[src/rtl/step_rate_meter.sv]
// step_rate_meter
//
// Turns the raw step-sensor level into a steps-per-minute figure over a
// sliding window of WINDOW one-second bins, and keeps a lifetime step total.
// The window is paced by a 1 Hz strobe (sec_tick) from the system clock domain.
//
// Optional feature macro: STEP_DEBOUNCE_EN
//   When defined, the synchronized step level must hold for DEBOUNCE_CYC
//   consecutive cycles before it is accepted. This adds DEBOUNCE_CYC cycles of
//   latency and rejects shorter glitches.
//
// Ports:
//   clk         in   system clock, rising edge
//   reset       in   synchronous, active-low reset
//   step_in     in   asynchronous raw sensor level, one rising edge = one step
//   sec_tick    in   one-cycle 1 Hz strobe, synchronous to clk
//   ppm         out  sum of the last WINDOW completed bins
//   ppm_upd     out  one-cycle pulse when ppm is refreshed
//   ppm_valid   out  high once WINDOW bins have completed since reset
//   total_steps out  lifetime step count, saturating at all ones
module step_rate_meter #(
  parameter int WINDOW       = 60,
  parameter int BIN_W        = 4,
  parameter int PPM_W        = 10,
  parameter int TOTAL_W      = 16,
  parameter int DEBOUNCE_CYC = 4
) (
  input  logic               clk,
  input  logic               reset,
  input  logic               step_in,
  input  logic               sec_tick,
  output logic [PPM_W-1:0]   ppm,
  output logic               ppm_upd,
  output logic               ppm_valid,
  output logic [TOTAL_W-1:0] total_steps
);

  localparam int PTR_W  = (WINDOW > 1) ? $clog2(WINDOW) : 1;
  localparam int FILL_W = $clog2(WINDOW + 1);
  localparam logic [BIN_W-1:0]   BIN_MAX   = {BIN_W{1'b1}};
  localparam logic [TOTAL_W-1:0] TOTAL_MAX = {TOTAL_W{1'b1}};
  localparam logic [PTR_W-1:0]   PTR_LAST  = PTR_W'(WINDOW - 1);

  typedef enum logic {
    ST_FILL = 1'b0,
    ST_RUN  = 1'b1
  } state_t;

  logic               sync1_r;
  logic               sync2_r;
  logic               level_s;
  logic               prev_r;
  logic               step_evt_s;
  logic [BIN_W-1:0]   cur_bin_r;
  logic [BIN_W-1:0]   bin_buf_r [WINDOW];
  logic [PTR_W-1:0]   wr_ptr_r;
  logic [PPM_W-1:0]   sum_r;
  logic               ppm_upd_r;
  logic               ppm_valid_r;
  logic [TOTAL_W-1:0] total_r;
  state_t             state_r;
  state_t             state_next_s;
  logic [FILL_W-1:0]  fill_cnt_r;
  logic [FILL_W-1:0]  fill_next_s;

  // Two-flop synchronizer for the asynchronous sensor level
  always_ff @(posedge clk) begin
    if (!reset) begin
      sync1_r <= 1'b0;
      sync2_r <= 1'b0;
    end else begin
      sync1_r <= step_in;
      sync2_r <= sync1_r;
    end
  end

`ifdef STEP_DEBOUNCE_EN
  localparam int DB_W = $clog2(DEBOUNCE_CYC + 1);
  logic            filt_r;
  logic [DB_W-1:0] db_cnt_r;

  // Debounce: accept a new level only after it has differed for DEBOUNCE_CYC cycles
  always_ff @(posedge clk) begin
    if (!reset) begin
      filt_r   <= 1'b0;
      db_cnt_r <= DB_W'(0);
    end else if (sync2_r == filt_r) begin
      db_cnt_r <= DB_W'(0);
    end else if (db_cnt_r == DB_W'(DEBOUNCE_CYC - 1)) begin
      filt_r   <= sync2_r;
      db_cnt_r <= DB_W'(0);
    end else begin
      db_cnt_r <= db_cnt_r + DB_W'(1);
    end
  end

  assign level_s = filt_r;
`else
  assign level_s = sync2_r;
`endif

  // Edge register: remembers the previous accepted level
  always_ff @(posedge clk) begin
    if (!reset) begin
      prev_r <= 1'b0;
    end else begin
      prev_r <= level_s;
    end
  end

  assign step_evt_s = level_s & ~prev_r;

  // Window datapath: current bin, ring buffer and running sum.
  // The running sum stays in range because it always equals the sum of
  // WINDOW saturated bins, so the subtract/add never wraps.
  always_ff @(posedge clk) begin
    if (!reset) begin
      for (int i = 0; i < WINDOW; i++) begin
        bin_buf_r[i] <= BIN_W'(0);
      end
      sum_r     <= PPM_W'(0);
      wr_ptr_r  <= PTR_W'(0);
      cur_bin_r <= BIN_W'(0);
    end else if (sec_tick) begin
      sum_r               <= sum_r - PPM_W'(bin_buf_r[wr_ptr_r]) + PPM_W'(cur_bin_r);
      bin_buf_r[wr_ptr_r] <= cur_bin_r;
      wr_ptr_r            <= (wr_ptr_r == PTR_LAST) ? PTR_W'(0) : wr_ptr_r + PTR_W'(1);
      // A step coinciding with the tick belongs to the second just starting
      cur_bin_r           <= step_evt_s ? BIN_W'(1) : BIN_W'(0);
    end else if (step_evt_s && (cur_bin_r != BIN_MAX)) begin
      cur_bin_r <= cur_bin_r + BIN_W'(1);
    end else begin
      cur_bin_r <= cur_bin_r;
    end
  end

  // Lifetime total, independent of bin saturation
  always_ff @(posedge clk) begin
    if (!reset) begin
      total_r <= TOTAL_W'(0);
    end else if (step_evt_s && (total_r != TOTAL_MAX)) begin
      total_r <= total_r + TOTAL_W'(1);
    end else begin
      total_r <= total_r;
    end
  end

  // Fill/run state register and registered status outputs
  always_ff @(posedge clk) begin
    if (!reset) begin
      state_r     <= ST_FILL;
      fill_cnt_r  <= FILL_W'(0);
      ppm_upd_r   <= 1'b0;
      ppm_valid_r <= 1'b0;
    end else begin
      state_r     <= state_next_s;
      fill_cnt_r  <= fill_next_s;
      ppm_upd_r   <= sec_tick;
      ppm_valid_r <= (state_next_s == ST_RUN);
    end
  end

  // Next-state logic: count ticks while filling, freeze once the window is full
  always_comb begin
    state_next_s = state_r;
    fill_next_s  = fill_cnt_r;
    case (state_r)
      ST_FILL: begin
        if (sec_tick) begin
          fill_next_s = fill_cnt_r + FILL_W'(1);
          if (fill_next_s == FILL_W'(WINDOW)) begin
            state_next_s = ST_RUN;
          end else begin
            state_next_s = ST_FILL;
          end
        end else begin
          state_next_s = ST_FILL;
        end
      end
      ST_RUN: begin
        state_next_s = ST_RUN;
      end
      default: begin
        state_next_s = ST_FILL;
        fill_next_s  = FILL_W'(0);
      end
    endcase
  end

  assign ppm         = sum_r;
  assign ppm_upd     = ppm_upd_r;
  assign ppm_valid   = ppm_valid_r;
  assign total_steps = total_r;

endmodule

[config.mk]
export PLATFORM = ihp-sg13g2
export DESIGN_NAME = step_rate_meter
export DESIGN_NICKNAME = d
export VERILOG_FILES = /design/src/rtl/step_rate_meter.sv
export SDC_FILE = /design/constraint.sdc
export NUM_CORES = 1
export LEC_CHECK = 0
export ABC_CLOCK_PERIOD_IN_PS = 2900
export BUFFER_PORTS_ARGS = -buffer_cell sg13g2_buf_2
export CAP_MARGIN = 20
export CORE_UTILIZATION = 35
export DETAILED_ROUTE_END_ITERATION = 12
export PLACE_DENSITY = 0.63
export SLEW_MARGIN = 20
export SYNTH_ARGS = -nofsm -noshare
export SYNTH_HDL_FRONTEND = slang
export SYNTH_SLANG_ARGS = --single-unit
[constraint.sdc]
create_clock -name clk -period 2.9 [get_ports clk]
set_clock_uncertainty 0.1 [all_clocks]
set_input_delay 0.435 -clock clk [delete_from_list [all_inputs] [get_ports clk]]
set_output_delay 0.435 -clock clk [all_outputs]
set_load 0.005 [all_outputs]
Yosys cells after proc, flatten, opt, wreduce, memory -nomap -nowiden:

Memories as Yosys holds them, arrays and structs flattened. A register that Yosys moved wholly into a read port is not among the register bits.
Index checks and enable logic that the tools add are counted.

* add/sub/neg operators: 6
* eq/ne operators: 4
* reductions and logical operators: 5
* muxes and demuxes: 16
* bitwise gates (word level): 3

Operator list (count)
* two-way mux 6 bit: 4
* adder 16 x 1 -> 16 bit (second input constant): 1
* inequality test 16 bit (second input constant): 1
* adder 6 x 1 -> 6 bit (second input constant): 2
* equality test 6 bit (second input constant): 2
* two-way mux 4 bit: 3
* adder 10 x 4 -> 10 bit: 1
* subtractor 10 x 4 -> 10 bit: 1
* two-way mux 1 bit: 8
* adder 4 x 1 -> 4 bit (second input constant): 1
* inequality test 4 bit (second input constant): 1
* OR reduction 4 bit: 1
* logical AND 1 bit: 2
* NOT 1 bit: 2
* one-hot mux 1 bit (2 select lines): 1
* AND reduction 2 bit: 1
* nonzero test 2 bit: 1
* bitwise AND 1 bit: 1

* logic and storage cells: 45
* memory bits (writable): 240
* flip-flop bits (word level): 47
* memories kept: 1
* output and inout port bits: 28

Memories
* bin_buf_r: depth 60, width 4, read ports 1, clocked after Yosys merged registers in 1, write ports 60, RTL line 55 `logic [BIN_W-1:0] bin_buf_r [WINDOW];`

Longest topological paths before layout:

* depth after elaboration: 5
* mapped depth: 18
* mapped depth without buffers: 12

Worst setup path after synthesis:

No wires, ideal clock.

* kind: register to register
* start: register with a tool-made name
* end: register sum_r[9], in the netlist ppm[9]
* slack: 0.582 ns
* stages on the path, launching flop included: 17
* arrival time: 2.096 ns
* period minus slack after synthesis: 2.318 ns
* required time: 2.678 ns
* path through: dfrbpq_1 > buf_16 > buf_16 > buf_16 > mux4_1 > mux4_1 > mux2_1 > nand2_1 > nand3b_1 > xnor2_1 > nand2_1 > and3_1 > a221oi_1 > buf_4 > nand2b_1 > mux2_1 > mux2_1

RTL lines
* end signal, assigned: RTL line 125 `sum_r <= sum_r - PPM_W'(bin_buf_r[wr_ptr_r]) + PPM_W'(cur_bin_r);`
* end, declared: RTL line 57 `logic [PPM_W-1:0] sum_r;`

==> flow_summary.toml <==
[outcome]
status = "complete, no violations"

[detailed_routing]
ant_nets = 0
drc_errors = 0
drtPass1Iterations = 5
wire_per_inst_um = 27.5
wirelength_um = 55500
viasPerCell = 5.86
vias = 11800
drt_iter0_drc = 726

[setup_path]
critical_path_depth = 15
critPathMaxFanout = 8
required_ns = 2.95
cpMostUsedCell = "mux2_1"
critPathCapture = "ppm[9]$_SDFFE_PN0P_"
slowest_stage = "a221oi_1"
path_cells = "buf_4 -> buf_2 -> mux4_1 -> mux2_1 -> nor2_1 -> or4_1 -> a21o_1 -> a21oi_1 -> o21ai_1 -> nand2_2 -> a221oi_1 -> buf_2 -> nand2b_1 -> mux2_1 -> mux2_1"
ff2ff_path_depth = 15
critPathMaxStageDelay_ns = 0.25
start_kind = "register"
worstSetupPathType = "register to register"
reg2reg_slack_ns = 0.16
crit_buf_inv = 3
r2r-end = "ppm[9]$_SDFFE_PN0P_"
worstPathArrival_ns = 2.79
cp-end-kind = "register"
crit_family = "compound AO/OA/AOI/OAI gates"

[grt]
grt_first_pass_wirelength_um = 85000
grt_use_total_pct = 6.98
antenna_found_initial = 0
gr-total-overflow = 0
grt_max_degree = 9
grt_pass1_vias = 12000

[power]
power_mw = 10.1
leakagePower_nw = 3160
ir_drop_mv = 7.29
pwr_density_cell_nw_per_um2 = 301

[floorplan]
initial_utilization_pct = 35.5
rows = 75
die-area_um2 = 103000
io_pins = 32
die_w_um = 322
tap_cells = 0
fp.dieH_um = 322
core_area_um2 = 81100

[placed_design]
gp_congestion = 0.458
place_inst = 1962
dp_hpwl_um = 42100
io_buffer_count = 31
dpl_worst_slack_ns = -0.0424
place_area_um2 = 31100

[job]
cap_violations = 0

[clock_network]
cts_buffer_depth = 3
root_buffer = "buf_16"
path_clk_slew_ns = 0.02
cts_hold_buf = 0
numCtsBuffers = 48
cts_sinks = 309
clk_latency_ns = 0.27
tritoncts = "built"
htree_levels = 3

[timing]
setup_slack_ns = 0.161
slew_headroom_pct = 80.3
fin_setup_tns_ns = 0
hold_viol = 0
hold_ws_ns = 0.164
worstMarginPinSlew_ns = 0.495
drv_fanout = 0
fmax_mhz = 365
slew_violations = 0
rsz0062_at_grt = "false"
period_minus_slack_ns = 2.74
finalSetupViolCount = 0
fin_crit_sh_pct = 94.4

[layout]
post-route-util_pct = 41.3
diodes = 0
syn2layout_area_growth_pct = 16.3
drive_gt1_share_pct = 5.90
multi_input_area_um2 = 12200
final_area_um2 = 33500
final_cell_mix = "459 x nand2_1, 309 x tiehi, 308 x dfrbpq_1"
layout_commonest_cell = "nand2_1"
final_cells = 2017
regArea_um2 = 15100
layout.nets = 2021
n_fill_cell = 4827

[logic_synthesis]
ys.flop_type = "dfrbpq_1"
synth_cells = 1600
yosys_warnings = 1
ys_seq_elements = 309
ys_seq_area_share_pct = 52.6
syn_area_per_cell_um2 = 18.0
netlist_area_um2 = 28800
yosysUniqueCellTypes = 37

[hold_path]
holdCritPathClass = "register to register"
hp-start = "sync1_r$_SDFF_PN0_"
repair_timing:
item	CTS	global route
setup endpoints to repair	6	6
pin swaps	1	4
gates resized for setup	0	9
setup buffers	2	3
worst min-delay path by stage:
| stage | endpoint | slack [ns] | cells past startpoint |
|---|---|---|---|
| floorplan | level_s$_SDFF_PN0_ | 0.15 | 1 |
| global placement | level_s$_SDFF_PN0_ | 0.15 | 1 |
| detailed placement | level_s$_SDFF_PN0_ | 0.16 | 1 |
| CTS | sync1_r$_SDFF_PN0_ | 0.16 | 2 |
| global route | sync1_r$_SDFF_PN0_ | 0.14 | 2 |
| finish | level_s$_SDFF_PN0_ | 0.16 | 1 |
power breakdown:
part	switching, mW	total (mW)	internal, mW
Sequential	0.0295	5.86	5.83
Clock	1.27	3.75	2.48
Combinational	0.252	0.475	0.223
worst register-to-register path: cells and delay by family, from the launching register on:
family / cells / stage delay (ns)
AND/OR/NAND/NOR: 4 / 0.49
AO/OA/AOI/OAI: 4 / 0.69
multiplexers: 4 / 0.56
flip-flops: 1 / 0.22
buffers and inverters: 3 / 0.53
cell type report:
cell class                 instances  area share (%)
inverter                          15           0.249
multi-input combinational       1152            36.4
clock buffer                      50            6.71
timing repair buffer             182            4.67
sequential                       309            45.2
tie                              309            6.70
flip-flops by register name, indices dropped and copies added (netlist names), named ones only:
| name | count |
|---|---|
| ppm_upd | 1 |
| total_steps | 16 |
| prev_r | 1 |
| bin_buf_r | 256 |
| state_r | 1 |
| level_s | 1 |
| fill_cnt_r | 6 |
| cur_bin_r | 4 |
| ppm | 10 |
| wr_ptr_r | 6 |
| sync1_r | 1 |
cell families after synthesis:
group / count (synthesis) / synth area share, %
multiplexers: 110 / 11.8
XOR/XNOR: 40 / 2.02
buffers and inverters: 138 / 5.00
other: 1 / 0.0252
AO/OA/AOI/OAI: 282 / 9.01
flip-flops: 309 / 52.6
AND/OR/NAND/NOR: 720 / 19.5
per-layer routing:
layer	wire length, um	global-route usage, %
Metal2	29500	17.2
Metal4	1970	0.334
Metal3	24000	10.9
Metal5	1	0
synth_stat cells, drive strengths merged (7+ instances only):
library cell | instances | area [um^2]
nand2 | 461 | 3350
dfrbpq | 309 | 15100
o21ai | 259 | 2350
buf | 123 | 1350
nor2 | 120 | 871
mux4 | 70 | 2670
nand3 | 53 | 481
mux2 | 40 | 726
xnor2 | 22 | 319
nand2b | 21 | 196
xor2 | 18 | 261
inv | 15 | 83.5
a21oi | 14 | 127
and2 | 13 | 118
nor2b | 8 | 72.6
or2 | 7 | 63.5
No activity file was read; power rests on OpenSTA's default activity.
